**config.mk**
```make
export PLATFORM = ihp-sg13g2
export DESIGN_NAME = mem_access_seq
export DESIGN_NICKNAME = d
export VERILOG_FILES = /design/src/rtl/cu_mem_pkg.sv /design/src/rtl/mfc_timeout_ctr.sv /design/src/rtl/mem_access_seq.sv
export SDC_FILE = /design/constraint.sdc
export NUM_CORES = 1
export LEC_CHECK = 0
export BUFFER_PORTS_ARGS = -buffer_cell sg13g2_buf_2
export CORE_UTILIZATION = 35
export DETAILED_ROUTE_END_ITERATION = 10
export PLACE_DENSITY = 0.61
export SLEW_MARGIN = 20
export SYNTH_ARGS = -nofsm -noshare
export SYNTH_HDL_FRONTEND = slang
export SYNTH_SLANG_ARGS = --single-unit
export TNS_END_PERCENT = 10
```
**constraint.sdc**
```tcl
create_clock -name Clk -period 1 [get_ports Clk]
set_clock_uncertainty 0.1 [all_clocks]
set_input_delay 0.05 -clock Clk [delete_from_list [all_inputs] [get_ports Clk]]
set_output_delay 0.05 -clock Clk [all_outputs]
set_load 0.02 [all_outputs]
```
**src/rtl/cu_mem_pkg.sv**
```systemverilog
`default_nettype none
// +-----------------------------------------------------------------------------+
// | Module      : cu_mem_pkg                                                    |
// | Description : Shared size codes, fault codes and sequencer states for the   |
// |               control-unit RAM access path.                                 |
// | Revision    : 1.0                                                           |
// +-----------------------------------------------------------------------------+
package cu_mem_pkg;

    localparam logic [1:0] SZ_BYTE     = 2'b00;
    localparam logic [1:0] SZ_HALF     = 2'b01;
    localparam logic [1:0] SZ_WORD     = 2'b10;
    localparam logic [1:0] SZ_RSVD     = 2'b11;

    localparam logic [1:0] FLT_NONE    = 2'b00;
    localparam logic [1:0] FLT_ALIGN   = 2'b01;
    localparam logic [1:0] FLT_TIMEOUT = 2'b10;
    localparam logic [1:0] FLT_SIZE    = 2'b11;

    typedef enum logic [1:0] {
        IDLE    = 2'b00,
        WAIT    = 2'b01,
        RELEASE = 2'b10
    } state_t;

endpackage
`default_nettype wire

```
**src/rtl/mfc_timeout_ctr.sv**
```systemverilog
`default_nettype none
// +-----------------------------------------------------------------------------+
// | Module      : mfc_timeout_ctr                                               |
// | Description : Counts cycles spent waiting for ramMFC; flags the edge on     |
// |               which the count reaches TIMEOUT.                              |
// | Revision    : 1.0                                                           |
// +-----------------------------------------------------------------------------+
module mfc_timeout_ctr #(
    parameter int TIMEOUT = 16
) (
    input  logic clk,
    input  logic rst,
    input  logic i_clear,
    input  logic i_enable,
    output logic o_expired
);

    localparam int CNT_W = $clog2(TIMEOUT + 1);

    logic [CNT_W-1:0] r_count;

    always_ff @(posedge clk) begin
        if (rst || i_clear) begin
            r_count <= '0;
        end else if (i_enable) begin
            r_count <= r_count + 1'b1;
        end
    end

    // Asserted while the count is about to step onto TIMEOUT, so the owner
    // reacts on exactly that edge.
    assign o_expired = i_enable && (r_count == CNT_W'(TIMEOUT - 1));

endmodule
`default_nettype wire

```
**src/rtl/mem_access_seq.sv**
```systemverilog
`default_nettype none
// +-----------------------------------------------------------------------------+
// | Module      : mem_access_seq                                                |
// | Description : Load/store sequencer running the ramMFA/ramMFC four-phase     |
// |               handshake with size/alignment checks and MFC timeout.         |
// | Revision    : 1.0                                                           |
// +-----------------------------------------------------------------------------+
module mem_access_seq
    import cu_mem_pkg::*;
#(
    parameter int ADDR_W  = 9,
    parameter int DATA_W  = 32,
    parameter int TIMEOUT = 16
) (
    input  logic              Clk,
    input  logic              reset,
    input  logic              start,
    input  logic              rw,
    input  logic [1:0]        size,
    input  logic              signExt,
    input  logic [ADDR_W-1:0] addr,
    input  logic [DATA_W-1:0] wdata,
    input  logic              ramMFC,
    input  logic [DATA_W-1:0] ramRdata,
    output logic              ramMFA,
    output logic              ramRW,
    output logic [ADDR_W-1:0] ramAddress,
    output logic [1:0]        ramDataSize,
    output logic [DATA_W-1:0] ramWdata,
    output logic [DATA_W-1:0] mdrData,
    output logic              mdrEnable,
    output logic              busy,
    output logic              done,
    output logic              fault,
    output logic [1:0]        faultCode
);

    state_t            r_state;
    state_t            w_nextState;
    logic              r_signExt;
    logic              w_accept;
    logic              w_expired;
    logic              w_ctrEnable;
    logic [1:0]        w_reqFault;
    logic [DATA_W-1:0] w_loadExt;
    logic              w_nxtMfa;
    logic              w_nxtBusy;
    logic              w_nxtDone;
    logic              w_nxtFault;
    logic              w_nxtMdrEn;
    logic [1:0]        w_nxtFaultCode;
    logic [DATA_W-1:0] w_nxtMdrData;

    assign w_ctrEnable = (r_state == WAIT);

    mfc_timeout_ctr #(
        .TIMEOUT (TIMEOUT)
    ) u_timeoutCtr (
        .clk       (Clk),
        .rst       (reset),
        .i_clear   (!w_ctrEnable),
        .i_enable  (w_ctrEnable),
        .o_expired (w_expired)
    );

    always_comb begin
        w_reqFault = FLT_NONE;
        case (size)
            SZ_HALF: if (addr[0])            w_reqFault = FLT_ALIGN;
            SZ_WORD: if (addr[1:0] != 2'b00) w_reqFault = FLT_ALIGN;
            SZ_RSVD:                         w_reqFault = FLT_SIZE;
            default: ;
        endcase
    end

    // Extension uses the size/sign captured at start, not the live inputs.
    always_comb begin
        w_loadExt = ramRdata;
        case (ramDataSize)
            SZ_BYTE: w_loadExt = {{(DATA_W-8){r_signExt & ramRdata[7]}}, ramRdata[7:0]};
            SZ_HALF: w_loadExt = {{(DATA_W-16){r_signExt & ramRdata[15]}}, ramRdata[15:0]};
            default: ;
        endcase
    end

    always_comb begin
        w_nextState    = r_state;
        w_accept       = 1'b0;
        w_nxtMfa       = ramMFA;
        w_nxtBusy      = busy;
        w_nxtDone      = 1'b0;
        w_nxtFault     = 1'b0;
        w_nxtMdrEn     = 1'b0;
        w_nxtFaultCode = faultCode;
        w_nxtMdrData   = mdrData;
        case (r_state)
            IDLE: begin
                w_nxtBusy = 1'b0;
                if (start) begin
                    w_nxtFaultCode = w_reqFault;
                    if (w_reqFault != FLT_NONE) begin
                        w_nxtFault = 1'b1;
                    end else begin
                        w_accept    = 1'b1;
                        w_nxtMfa    = 1'b1;
                        w_nxtBusy   = 1'b1;
                        w_nextState = WAIT;
                    end
                end
            end
            WAIT: begin
                if (ramMFC) begin
                    w_nxtMfa    = 1'b0;
                    w_nxtDone   = 1'b1;
                    w_nextState = RELEASE;
                    if (ramRW) begin
                        w_nxtMdrEn   = 1'b1;
                        w_nxtMdrData = w_loadExt;
                    end
                end else if (w_expired) begin
                    w_nxtMfa       = 1'b0;
                    w_nxtFault     = 1'b1;
                    w_nxtFaultCode = FLT_TIMEOUT;
                    w_nextState    = RELEASE;
                end
            end
            RELEASE: begin
                // No new MFA until the RAM has withdrawn MFC.
                if (!ramMFC) begin
                    w_nxtBusy   = 1'b0;
                    w_nextState = IDLE;
                end
            end
            default: begin
                w_nxtMfa    = 1'b0;
                w_nxtBusy   = 1'b0;
                w_nextState = IDLE;
            end
        endcase
    end

    always_ff @(posedge Clk) begin
        if (reset) begin
            r_state     <= IDLE;
            r_signExt   <= 1'b0;
            ramMFA      <= 1'b0;
            ramRW       <= 1'b0;
            ramAddress  <= '0;
            ramDataSize <= 2'b00;
            ramWdata    <= '0;
            mdrData     <= '0;
            mdrEnable   <= 1'b0;
            busy        <= 1'b0;
            done        <= 1'b0;
            fault       <= 1'b0;
            faultCode   <= FLT_NONE;
        end else begin
            r_state   <= w_nextState;
            ramMFA    <= w_nxtMfa;
            busy      <= w_nxtBusy;
            done      <= w_nxtDone;
            fault     <= w_nxtFault;
            faultCode <= w_nxtFaultCode;
            mdrEnable <= w_nxtMdrEn;
            mdrData   <= w_nxtMdrData;
            if (w_accept) begin
                ramRW       <= rw;
                ramAddress  <= addr;
                ramDataSize <= size;
                ramWdata    <= wdata;
                r_signExt   <= signExt;
            end
        end
    end

endmodule
`default_nettype wire

```
# --- Yosys cells after proc, flatten, opt, wreduce, memory -nomap -nowiden ---
# Cells that the tools add are included.
word_totals:
  register_bits: 91
  input_bits: 81
  out_inout_bits: 83
op_classes:
  add_sub_neg: 1
  eq_ne: 13
  muxes: 30
  bitwise: 5
  reduce_logical: 15
ops:
  columns: ["op", "count"]
  rows:
  - ["32-bit one-hot mux with 2 select lines", 1]
  - ["1-bit two-way mux", 16]
  - ["2-bit two-way mux", 7]
  - ["2-bit one-hot mux with 3 select lines", 2]
  - ["4-bit AND reduction", 3]
  - ["2-bit inequality test (second input constant)", 5]
  - ["2-bit by 1-bit == test with 1-bit output (second input constant)", 3]
  - ["2-bit == test (second input constant)", 3]
  - ["1-bit one-hot mux with 3 select lines", 2]
  - ["2-bit nonzero test", 3]
  - ["5-bit by 1-bit adder with 5-bit output (second input constant)", 1]
  - ["5-bit by 4-bit == test with 1-bit output (second input constant)", 1]
  - ["2-bit zero test", 2]
  - ["2-bit one-hot mux with 2 select lines", 1]
  - ["3-bit inequality test (second input constant)", 1]
  - ["1-bit NOT", 3]
  - ["3-bit AND reduction", 1]
  - ["3-bit OR reduction", 1]
  - ["1-bit AND", 2]
  - ["1-bit one-hot mux with 2 select lines", 1]
  - ["2-bit AND reduction", 1]
  - ["2-bit OR reduction", 1]
  - ["1-bit logical AND", 1]
  - ["1-bit zero test", 1]
  - ["1-bit logical OR", 1]

# --- Longest topological paths before layout ---
# Gate-level depths: netlist of the first run.
depth:
  word_depth: 7
  ltp_mapped: 7
  ltp_nobuf: 4

# --- Cells and area by module ---
# A second synthesis of the first run with hierarchy kept.
unflattened:
  hier_cells: 418
  area_unflattened_um2: 8148.4
modules_own_cells:
  columns: ["mod", "instances", "cells_each", "area_each_um2", "seq_area_each_um2"]
  rows:
  - ["mem_access_seq", 1, 395, 7731.1, 4213.0]
  - ["mfc_timeout_ctr", 1, 23, 417.3, 244.9]

# --- Worst setup path before layout of the first run ---
# OpenSTA, ideal clock, no wires.
synth_timing:
  path_kind: "register -> register"
  startpoint: "reg r_state[0]"
  endpoint: "reg mdrData[3]"
  setup_ns: 0.123
  t_arrival_ns: 0.810
  required_time_ns: 0.777
  setup_slack_ns: -0.032
  stages_incl_launch_ff: 8
  n_path_buf: 3
  synth_period_minus_slack_ns: 1.032
  path_cell_list: "dfrbpq_1 -> nor2b_2 -> and3_1 -> buf_8 -> buf_16 -> buf_16 -> nand2_2 -> a21oi_2"
synth_between:
  elab_chain_len: 2
synth_lines:
  columns: ["item", "line", "text"]
  rows:
  - ["from (decl)", "mem_access_seq.sv:38", "state_t r_state;"]
  - ["from (signal assigned)", "mem_access_seq.sv:158", "r_state <= w_nextState;"]
  - ["2-bit by 1-bit == test with 1-bit output", "mem_access_seq.sv:96", "case (r_state)"]
  - ["3-bit AND reduction (no line)", null, null]
  - ["to (signal assigned)", "mem_access_seq.sv:165", "mdrData <= w_nxtMdrData;"]
  - ["to (decl)", "mem_access_seq.sv:30", "output logic [DATA_W-1:0] mdrData,"]
# No other way between the ends.
# A chain may end at the register's enable or synchronous reset.

# --- Worst setup path after layout of the first run ---
layout_timing:
  startpoint: "reg r_state[0]"
  endpoint: "reg mdrData[9]"
# The elaborated chain is that of the path after synthesis.

==> out/results.ini, run 1 <==
[finish]
layoutNonFillerInstCount = 827
fin_area_sq_mm = 0.0128
diodes = 0
area_growth_pct = 57.3
seq_area_sq_mm = 0.00446
post-route-util = 0.571
fin_nets = 895
multi_input_area_sq_mm = 0.00312
num-fill-cells = 1178
drive_gt1_frac = 0.288

[power_and_ir_drop]
p_int_uw = 8200
swShare = 0.163
power_uw = 9800
p_seq_frac = 0.524
switchingPower_uw = 1600
p_clk_frac = 0.375
pwr_density_cell_mw_per_mm2 = 767
p_leak_uw = 0.709
pwr-share-comb = 0.101
vdd_drop_max_mv = 13.3

[floorplan]
std_cell_rows = 39
die_area_sq_mm = 0.0351
dieWidth_um = 187
core_area_sq_mm = 0.0224
die_y_um = 187
tapCellCount = 0
ios = 164
initial_core_util = 0.363

[timing]
relSlewSlack = 0.915
worst_slack_ns = -0.0746
fin_crit_sh = 1.07
setup_violations = 70
slew_viol_final = 0
hold_ws_ns = 0.0125
grt_setup_unrepaired = yes
drv_fanout = 1
post-route-min-period_ns = 1.07
final-hold-violation-count = 0
tightestPinTransition_ns = 0.213
fmax_mhz = 931

[clock_network]
clk_latency_ns = 0.29
clockBufferDepth = 2
cts_tree = done
numCtsBuffers = 17
htree_levels = 4
path_clk_slew_ns = 0.03
cts_sinks = 91
ctsRootBufferMaster = buf_8

[placement]
place_area_sq_mm = 0.0105
hpwl_um = 14300
gp_congestion = 0.572
dp.cells = 711
numPortBuffers = 163

[worst_setup_path]
required_ns = 1.07
cp.arrival_ns = 1.14
r2r_setup_slack_ns = -0.07
cp_cell_sequence = nor2b_2 > and3_2 > buf_8 > buf_2 > o21ai_1 > a21oi_1
start_kind = flip-flop
cp.buffers_inverters = 2
critical-path-max-stage-delay_ns = 0.19
cp_max_fo = 7
slowest_stage = dfrbpq_2
cp_top_family = simple AND/OR/NAND/NOR gates
worstSetupPathType = reg2reg
worstSetupEndpointType = flip-flop

[drt]
vias = 3933
wire_per_inst_um = 23.0
first_pass_iters = 4
drt_iter0_drc = 163
routed_wl_um = 19000
drc_errors = 0
via_per_inst = 4.76
drtAntennaViolNets = 0

[synth]
syn_area_sq_mm = 0.00812
ys_types = 31
syn_avg_cell_area_sq_um = 19.6
synth-seq-cells = 91
ys_seq_area_frac = 0.549
yosysWarnings = 1
synth_cells = 414

[run]
drv_cap = 0

[grt]
antenna_found_initial = 0
grt_pass1_vias = 4267
grt_pass1_wl_um = 29000
grt_max_degree = 17
grt.total_usage = 0.0714
gr-total-overflow = 0

[run_status]
violations = fanout limit, setup timing
outcome = finished, violations left

[hold_path]
hp-class = in2reg

## stage by stage
stage | TNS, ns | setup slack (ns)
6_report | -2.10 | -0.0746
3_5_place_dp | -4.46 | -0.103
4_1_cts | -1.46 | -0.0575
5_1_grt | -7.10 | -0.166
3_3_place_gp | -3.21 | -0.0895
2_1_floorplan | -0.643 | -0.0161
## what timing repair did
| item | CTS | global route |
|---|---|---|
| hold buffers | 79 | 0 |
| endpoints found under the hold margin | 84 | 0 |
| pin swaps | 7 | 7 |
| setup buffers | 2 | 3 |
| endpoints found under the setup margin | 76 | 88 |
| gates resized for setup | 9 | 7 |
## metal layers
layer	part of all wire	GRT usage	wire, um
Metal5	0	0	0
Metal4	0.010	0	199
Metal3	0.47	0.121	8970
Metal2	0.52	0.169	9820
## power by group through the flow
stage	Combinational [uW]	Sequential [uW]	Clock (uW)
finish	993	5140	3670
global route	1070	5140	3900
CTS	980	5130	3760
detailed placement	786	5180	0
global placement	777	5180	0
floorplan	416	5240	0
## state kept, by name (all words and copies together) (netlist names)
| signal | count |
|---|---|
| fault | 1 |
| ramDataSize | 2 |
| r_state | 2 |
| u_timeoutCtr.r_count | 5 |
| mdrData | 32 |
| done | 1 |
| faultCode | 2 |
| r_signExt | 1 |
| ramRW | 1 |
| ramAddress | 9 |
| mdrEnable | 1 |
| ramWdata | 32 |
| busy | 1 |
| ramMFA | 1 |
## cell usage after synthesis
library cell	number	area share
dfrbpq_1	91	0.55
nor2b_1	90	0.10
a21oi_1	49	0.055
mux2_1	45	0.10
o21ai_1	36	0.040
nand2_1	19	0.017
buf_1	13	0.012
nor2_1	8	0.0071
a21oi_2	6	0.011
buf_16	6	0.034
buf_2	6	0.0067
buf_8	5	0.015
nand2_2	5	0.0067
nor3_1	5	0.0056
nand2b_1	4	0.0045
and2_1	3	0.0034
nand3_1	3	0.0034
nor2_2	3	0.0040
xor2_1	3	0.0054
nand3b_1	2	0.0031
or2_1	2	0.0022
and3_1	1	0.0016
buf_4	1	0.0018
inv_2	1	0.00089
nand4_1	1	0.0013
nor2b_2	1	0.0016
nor3_2	1	0.0020
nor4_1	1	0.0013
nor4_2	1	0.0027
tiehi	1	0.00089
xnor2_1	1	0.0018
## worst min-delay path, cell delays in order
cell    delay [ns]
buf_2         0.07
buf_1         0.13
and2_1        0.12
## cell usage in the layout, fill, tap and decap left out, types with 4 or more instances in the layout
cell and n:
nor2b_1 90, a21oi_2 6, nor2_1 7, inv_1 5, buf_16 17, o21ai_1 36
buf_2 178, nand2_2 6, dlygate4sd3_1 79, tiehi 91, dfrbpq_1 89, buf_1 57
buf_8 17, nor2_2 4, a21oi_1 49, mux2_1 45, nand2_1 18, nor3_1 4
## cells by family after synthesis
group                  after synthesis  synth area share
AO/OA/AOI/OAI                       91             0.106
other                                1          0.000893
AND/OR/NAND/NOR                    150             0.168
flip-flops                          91             0.549
multiplexers                        45             0.101
buffers and inverters               32            0.0690
XOR/XNOR                             4           0.00715
## final cells by class
class / count / share of cell area
sequential: 91 / 0.349
timing repair buffer: 322 / 0.288
multi-input combinational: 290 / 0.244
clock buffer: 27 / 0.0643
tie: 91 / 0.0517
clock inverter: 5 / 0.00213
inverter: 1 / 0.000568
## worst paths after layout
kind,cells after the start,to,from
hold / removal,3,done$_SDFF_PP0_,ramMFC
setup reg to reg,6,mdrData[9]$_SDFFE_PP0P_,r_state[0]$_SDFFE_PP0P_
setup / recovery,6,mdrData[9]$_SDFFE_PP0P_,r_state[0]$_SDFFE_PP0P_
hold reg to reg,2,mdrData[4]$_SDFFE_PP0P_,mdrData[4]$_SDFFE_PP0P_
No activity file was read; power rests on OpenSTA's default activity.
==> inputs of run 2 (changes only) <==
ABC_AREA = 1   (was unset)
PLACE_DENSITY = 0.63   (was 0.61)
SLEW_MARGIN = unset   (was 20)
==> run 2 against run 1 <==
Die area is 9.0% lower; worst setup slack worse by 0.021 ns; register-to-register slack worse by 0.02 ns; synthesized cell count grew 1.9%; hold slack gained 0.021 ns; first-iteration DRC count grew 18%; utilization rose by 5.0 points; via count rose by 3.6%; area after synthesis is 11% lower; final cell count up 0.97%; the flow still finishes with violations (fanout limit, setup timing); critical path depth grew 3.
==> out/results.ini, run 2 <==
[run_status]
outcome = finished, violations left
violations = fanout limit, setup timing

[timing]
final-hold-violation-count = 0
slew_viol_final = 0
setup_violations = 72
drv_fanout = 1
relSlewSlack = 0.933
worst_slack_ns = -0.0956
fmax_mhz = 913
grt_setup_unrepaired = yes
tightestPinTransition_ns = 0.169
post-route-min-period_ns = 1.10
fin_crit_sh = 1.10

[worst_setup_path]
cp.arrival_ns = 1.17
required_ns = 1.07
worstSetupEndpointType = flip-flop
r2r_setup_slack_ns = -0.1
worstSetupPathType = reg2reg
start_kind = flip-flop
cp_max_fo = 7

[drt]
drc_errors = 0
drtAntennaViolNets = 0
vias = 4073
via_per_inst = 4.88
wl_metal4_um = 832
wire_per_inst_um = 22.9
first_pass_iters = 4
metal2_length_um = 11100
routed_wl_um = 19100
drt_iter0_drc = 192
wl_metal3_um = 7160

[floorplan]
die_area_sq_mm = 0.0319
tapCellCount = 0
dieWidth_um = 179
std_cell_rows = 37
initial_core_util = 0.361
die_y_um = 179
core_area_sq_mm = 0.0200
ios = 164

[synth]
syn_area_sq_mm = 0.00723
yosysMostFrequentCell = dfrbpq_1
yosysWarnings = 1
ys_types = 23
synth.top_cells.by_count = dfrbpq_1, o21ai_1, a21oi_1
ys_seq_area_frac = 0.617
synth.area.top_cells = dfrbpq_1, o21ai_1, a21oi_1
synth_cells = 422
synth-seq-cells = 91
syn_avg_cell_area_sq_um = 17.1
synth-main-ff-cell = dfrbpq_1
yosysTopAreaCellShare = 0.617
yosysTopAreaCell = dfrbpq_1

[placement]
place_area_sq_mm = 0.00991
gp_congestion = 0.543
dp.cells = 724
numPortBuffers = 163
hpwl_um = 14000

[power_and_ir_drop]
vdd_drop_max_mv = 17.5
switchingPower_uw = 1640
swShare = 0.169
p_leak_uw = 0.585
p_clk_frac = 0.362
pwr_density_cell_mw_per_mm2 = 781
pwr-share-comb = 0.105
p_int_uw = 8070
p_seq_frac = 0.534

[clock_network]
htree_levels = 4
clockBufferDepth = 2
numCtsBuffers = 17
cts_tree = done
ctsRootBufferMaster = buf_8
clk_latency_ns = 0.29
path_clk_slew_ns = 0.03
cts_sinks = 91

[grt]
grt_max_degree = 17
antenna_found_initial = 0
grt.total_usage = 0.0794
gr-total-overflow = 0
grt_pass1_wl_um = 28300
grt_pass1_vias = 4195

[finish]
num-fill-cells = 1010
diodes = 0
reg.largest.list = mdrData: 32 flops, ramWdata: 32 flops, ramAddress: 9 flops
final_cell_mix = buf_2, tiehi, dfrbpq_1, dlygate4sd3_1, o21ai_1
fin_nets = 913
area_growth_pct = 72.0
layout_commonest_cell = buf_2
drive_gt1_frac = 0.301
layoutNonFillerInstCount = 835
fin_area_sq_mm = 0.0124

[hold_path]
hp-class = in2reg

[run]
drv_cap = 0

run 2: worst max-delay path, cell delays in order (launching register included):
cell and delay, ns:
dfrbpq_1 0.18, inv_2 0.05, nand2_2 0.06, nor2_2 0.06
nand2_2 0.10, buf_4 0.11, buf_2 0.09, buf_4 0.10
o21ai_1 0.09, a21oi_1 0.05
run 2: kinds of logic after synthesis:
logic type | count (synthesis) | synth area share
and+or+nand+nor | 74 | 0.0811
other | 1 | 0.00100
DFF | 91 | 0.617
xor gates and xnor gates | 1 | 0.00201
AOI/OAI and AO/OA | 166 | 0.216
buffers and inverters | 89 | 0.0833
run 2: worst paths after layout:
check                              endpoint  depth (start not counted)                      start
setup / recovery  ramWdata[30]$_SDFFE_PP0P_                          9    r_state[0]$_SDFFE_PP0P_
hold / removal    faultCode[1]$_SDFFE_PP0P_                          5                      start
setup reg to reg  ramWdata[30]$_SDFFE_PP0P_                          9    r_state[0]$_SDFFE_PP0P_
hold reg to reg   ramWdata[28]$_SDFFE_PP0P_                          2  ramWdata[28]$_SDFFE_PP0P_
run 2: per-stage QoR:
step | hold WS, ns | utilization | setup TNS (ns) | power (uW) | worst slack (ns)
floorplan | 0.00272 | - | -6.30 | 5570 | -0.162
global placement | 0.128 | 0.496 | -6.12 | 5940 | -0.109
detailed placement | 0.135 | 0.496 | -7.43 | 5960 | -0.140
CTS | 0.0196 | 0.609 | -3.96 | 9750 | -0.0750
global route | 0.0351 | 0.621 | -8.83 | 10000 | -0.155
finish | 0.0338 | 0.621 | -3.27 | 9710 | -0.0956
run 2: per-layer routing:
layer,vias up,part of all wire,GRT usage
Metal4,0,0.044,0.00665
Metal2,1782,0.58,0.215
Metal5,-,0,0
Metal1,2202,-,-
Metal3,89,0.38,0.108
run 2: layout make-up:
cell class,instances,area (sq um),area share
Tie cell,91,660,0.0531
Timing Repair Buffer,327,3970,0.319
Inverter,63,350,0.0282
Clock buffer,17,749,0.0603
Multi-Input combinational cell,241,2210,0.178
Clock inverter,5,27.2,0.00219
Sequential cell,91,4460,0.359
run 2: timing repair:
action,in CTS,in global routing
endpoints found under the hold margin,86,0
setup buffers,2,8
endpoints found under the setup margin,85,90
hold buffers,80,0
gates resized for setup,22,19
pin swaps,5,9
run 2: power by group through the flow:
stage | Clock, uW | Combinational [uW] | Sequential (uW)
3_5_place_dp | 0 | 727 | 5230
5_1_grt | 3740 | 1100 | 5200
2_1_floorplan | 0 | 262 | 5300
3_3_place_gp | 0 | 717 | 5220
6_report | 3510 | 1020 | 5190
4_1_cts | 3590 | 970 | 5190
==> inputs of run 3 (changes only) <==
REMOVE_ABC_BUFFERS = 1   (was unset)
==> run 3 against run 2 <==
The flow still finishes with violations (fanout limit, setup timing); power is 0.22% higher; via count is 0.25% higher; final area is 0.96% higher; critical endpoint is now mdrData[23]$_SDFFE_PP0P_; maximum frequency is 0.37% lower; highest routed layer unchanged; first-iteration DRC count is 3.1% lower; routed wire length is 0.57% higher; sequential share of layout area is 0.31 points lower; sequential power hardly changed; flip-flop and latch count stayed put.
==> out/results.ini, run 3 (synthesis results as in run 2) <==
[floorplan]
tapCellCount = 0
std_cell_rows = 37
initial_core_util = 0.361
die_area_sq_mm = 0.0319
core_area_sq_mm = 0.0200
die_y_um = 179
dieWidth_um = 179
ios = 164

[drt]
vias = 4083
first_pass_iters = 4
drc_errors = 0
routed_wl_um = 19200
wl_metal3_um = 7880
wl_metal4_um = 216
via_per_inst = 4.80
drtAntennaViolNets = 0
drt_iter0_drc = 186
metal2_length_um = 11100
wire_per_inst_um = 22.6

[timing]
tightestPinTransition_ns = 0.178
tns_ns = -3.72
post-route-min-period_ns = 1.10
hold_ws_ns = 0.0366
setup_violations = 69
final-hold-violation-count = 0
worst_slack_ns = -0.0997
drv_fanout = 1
slew_viol_final = 0
relSlewSlack = 0.929
grt_setup_unrepaired = yes
fin_crit_sh = 1.10
fmax_mhz = 909

[power_and_ir_drop]
vdd_drop_max_mv = 8.15
p_leak_uw = 0.575
pwr_density_cell_mw_per_mm2 = 776

[placement]
numPortBuffers = 163
gp_congestion = 0.540
place_area_sq_mm = 0.00992
hpwl_um = 13900
dp_slack_ns = -0.150

[finish]
area_growth_pct = 73.6
fin_nets = 928
final_cell_mix = buf_2, tiehi, dfrbpq_1, dlygate4sd3_1, o21ai_1
diodes = 0
layout_commonest_cell = buf_2
post-route-util = 0.627
reg.largest.list = mdrData: 32 flops, ramWdata: 32 flops, ramAddress: 9 flops
fin_area_sq_mm = 0.0126
drive_gt1_frac = 0.314

[clock_network]
ctsRootBufferMaster = buf_8
cts_tree = done
path_clk_slew_ns = 0.03
clk_latency_ns = 0.30
cts_sinks = 91
clockBufferDepth = 2
htree_levels = 4
numCtsBuffers = 17

[worst_setup_path]
cp_cell_sequence = inv_4 > nor2_2 > nand3_1 > buf_2 > nor2_2 > and2_2 > buf_8 > a21oi_2
worstSetupPathType = reg2reg
worstSetupEndpointType = flip-flop
required_ns = 1.07
cp.arrival_ns = 1.17
critical-path-max-stage-delay_ns = 0.20
start_kind = flip-flop
cpMostUsedCell = nor2_2
worstRegToRegCells = 8
cp_max_fo = 6
slowest_stage = dfrbpq_2

[grt]
grt.total_usage = 0.0802
grt_pass1_vias = 4291
grt_pass1_wl_um = 28900
grt_max_degree = 17
antenna_found_initial = 0
gr-total-overflow = 0

[run]
drv_cap = 0

[hold_path]
holdPathStages = 5
hp-class = in2reg

[run_status]
violations = fanout limit, setup timing
outcome = finished, violations left

## run 3: report_power, final
| part | internal (uW) | switching (uW) |
|---|---|---|
| logic | 539 | 480 |
| clock network | 2410 | 1120 |
| registers | 5130 | 51.4 |
## run 3: stage by stage
stage               power [uW]  instances
floorplan                 5560        486
global placement          5950        732
detailed placement        5960        733
CTS                       9730        838
global route             10100        850
finish                    9730        850
## run 3: critical path: cells and delay by family (launching register included)
kind | cells | cell delay [ns]
flops | 1 | 0.20
buf+inv | 3 | 0.24
compound gates | 1 | 0.05
simple gates | 4 | 0.38
## run 3: path summary, 6_finish.rpt
check | startpoint | endpoint | slack [ns]
worst min-delay path | start | faultCode[1]$_SDFFE_PP0P_ | 0.04
worst max-delay path | r_state[0]$_SDFFE_PP0P_ | mdrData[23]$_SDFFE_PP0P_ | -0.1
worst min register to register | mdrData[3]$_SDFFE_PP0P_ | mdrData[3]$_SDFFE_PP0P_ | 0.18
worst max register to register | r_state[0]$_SDFFE_PP0P_ | mdrData[23]$_SDFFE_PP0P_ | -0.1
## run 3: area by class of cell
| cell class | instances | area [sq um] |
|---|---|---|
| inverter | 63 | 359 |
| sequential | 91 | 4460 |
| tie | 91 | 660 |
| timing repair buffer | 342 | 4040 |
| multi-input combinational | 241 | 2250 |
| clock buffer | 17 | 749 |
| fill | 1016 | 7460 |
| clock inverter | 5 | 27.2 |
## run 3: what timing repair did
item                                    4_1_cts  5_1_grt
pin swaps                                     5        9
hold buffers                                 80        0
resized for setup                            34       31
hold endpoints to repair                     86        0
setup buffers                                 3       12
endpoints found under the setup margin       86       84
cloned                                        0        0
## run 3: routing by layer
layer,part of all wire,global-route usage,up-vias
Metal5,0,0,-
Metal4,0.011,0,0
Metal3,0.41,0.121,38
Metal2,0.58,0.209,1814
Metal1,-,-,2231
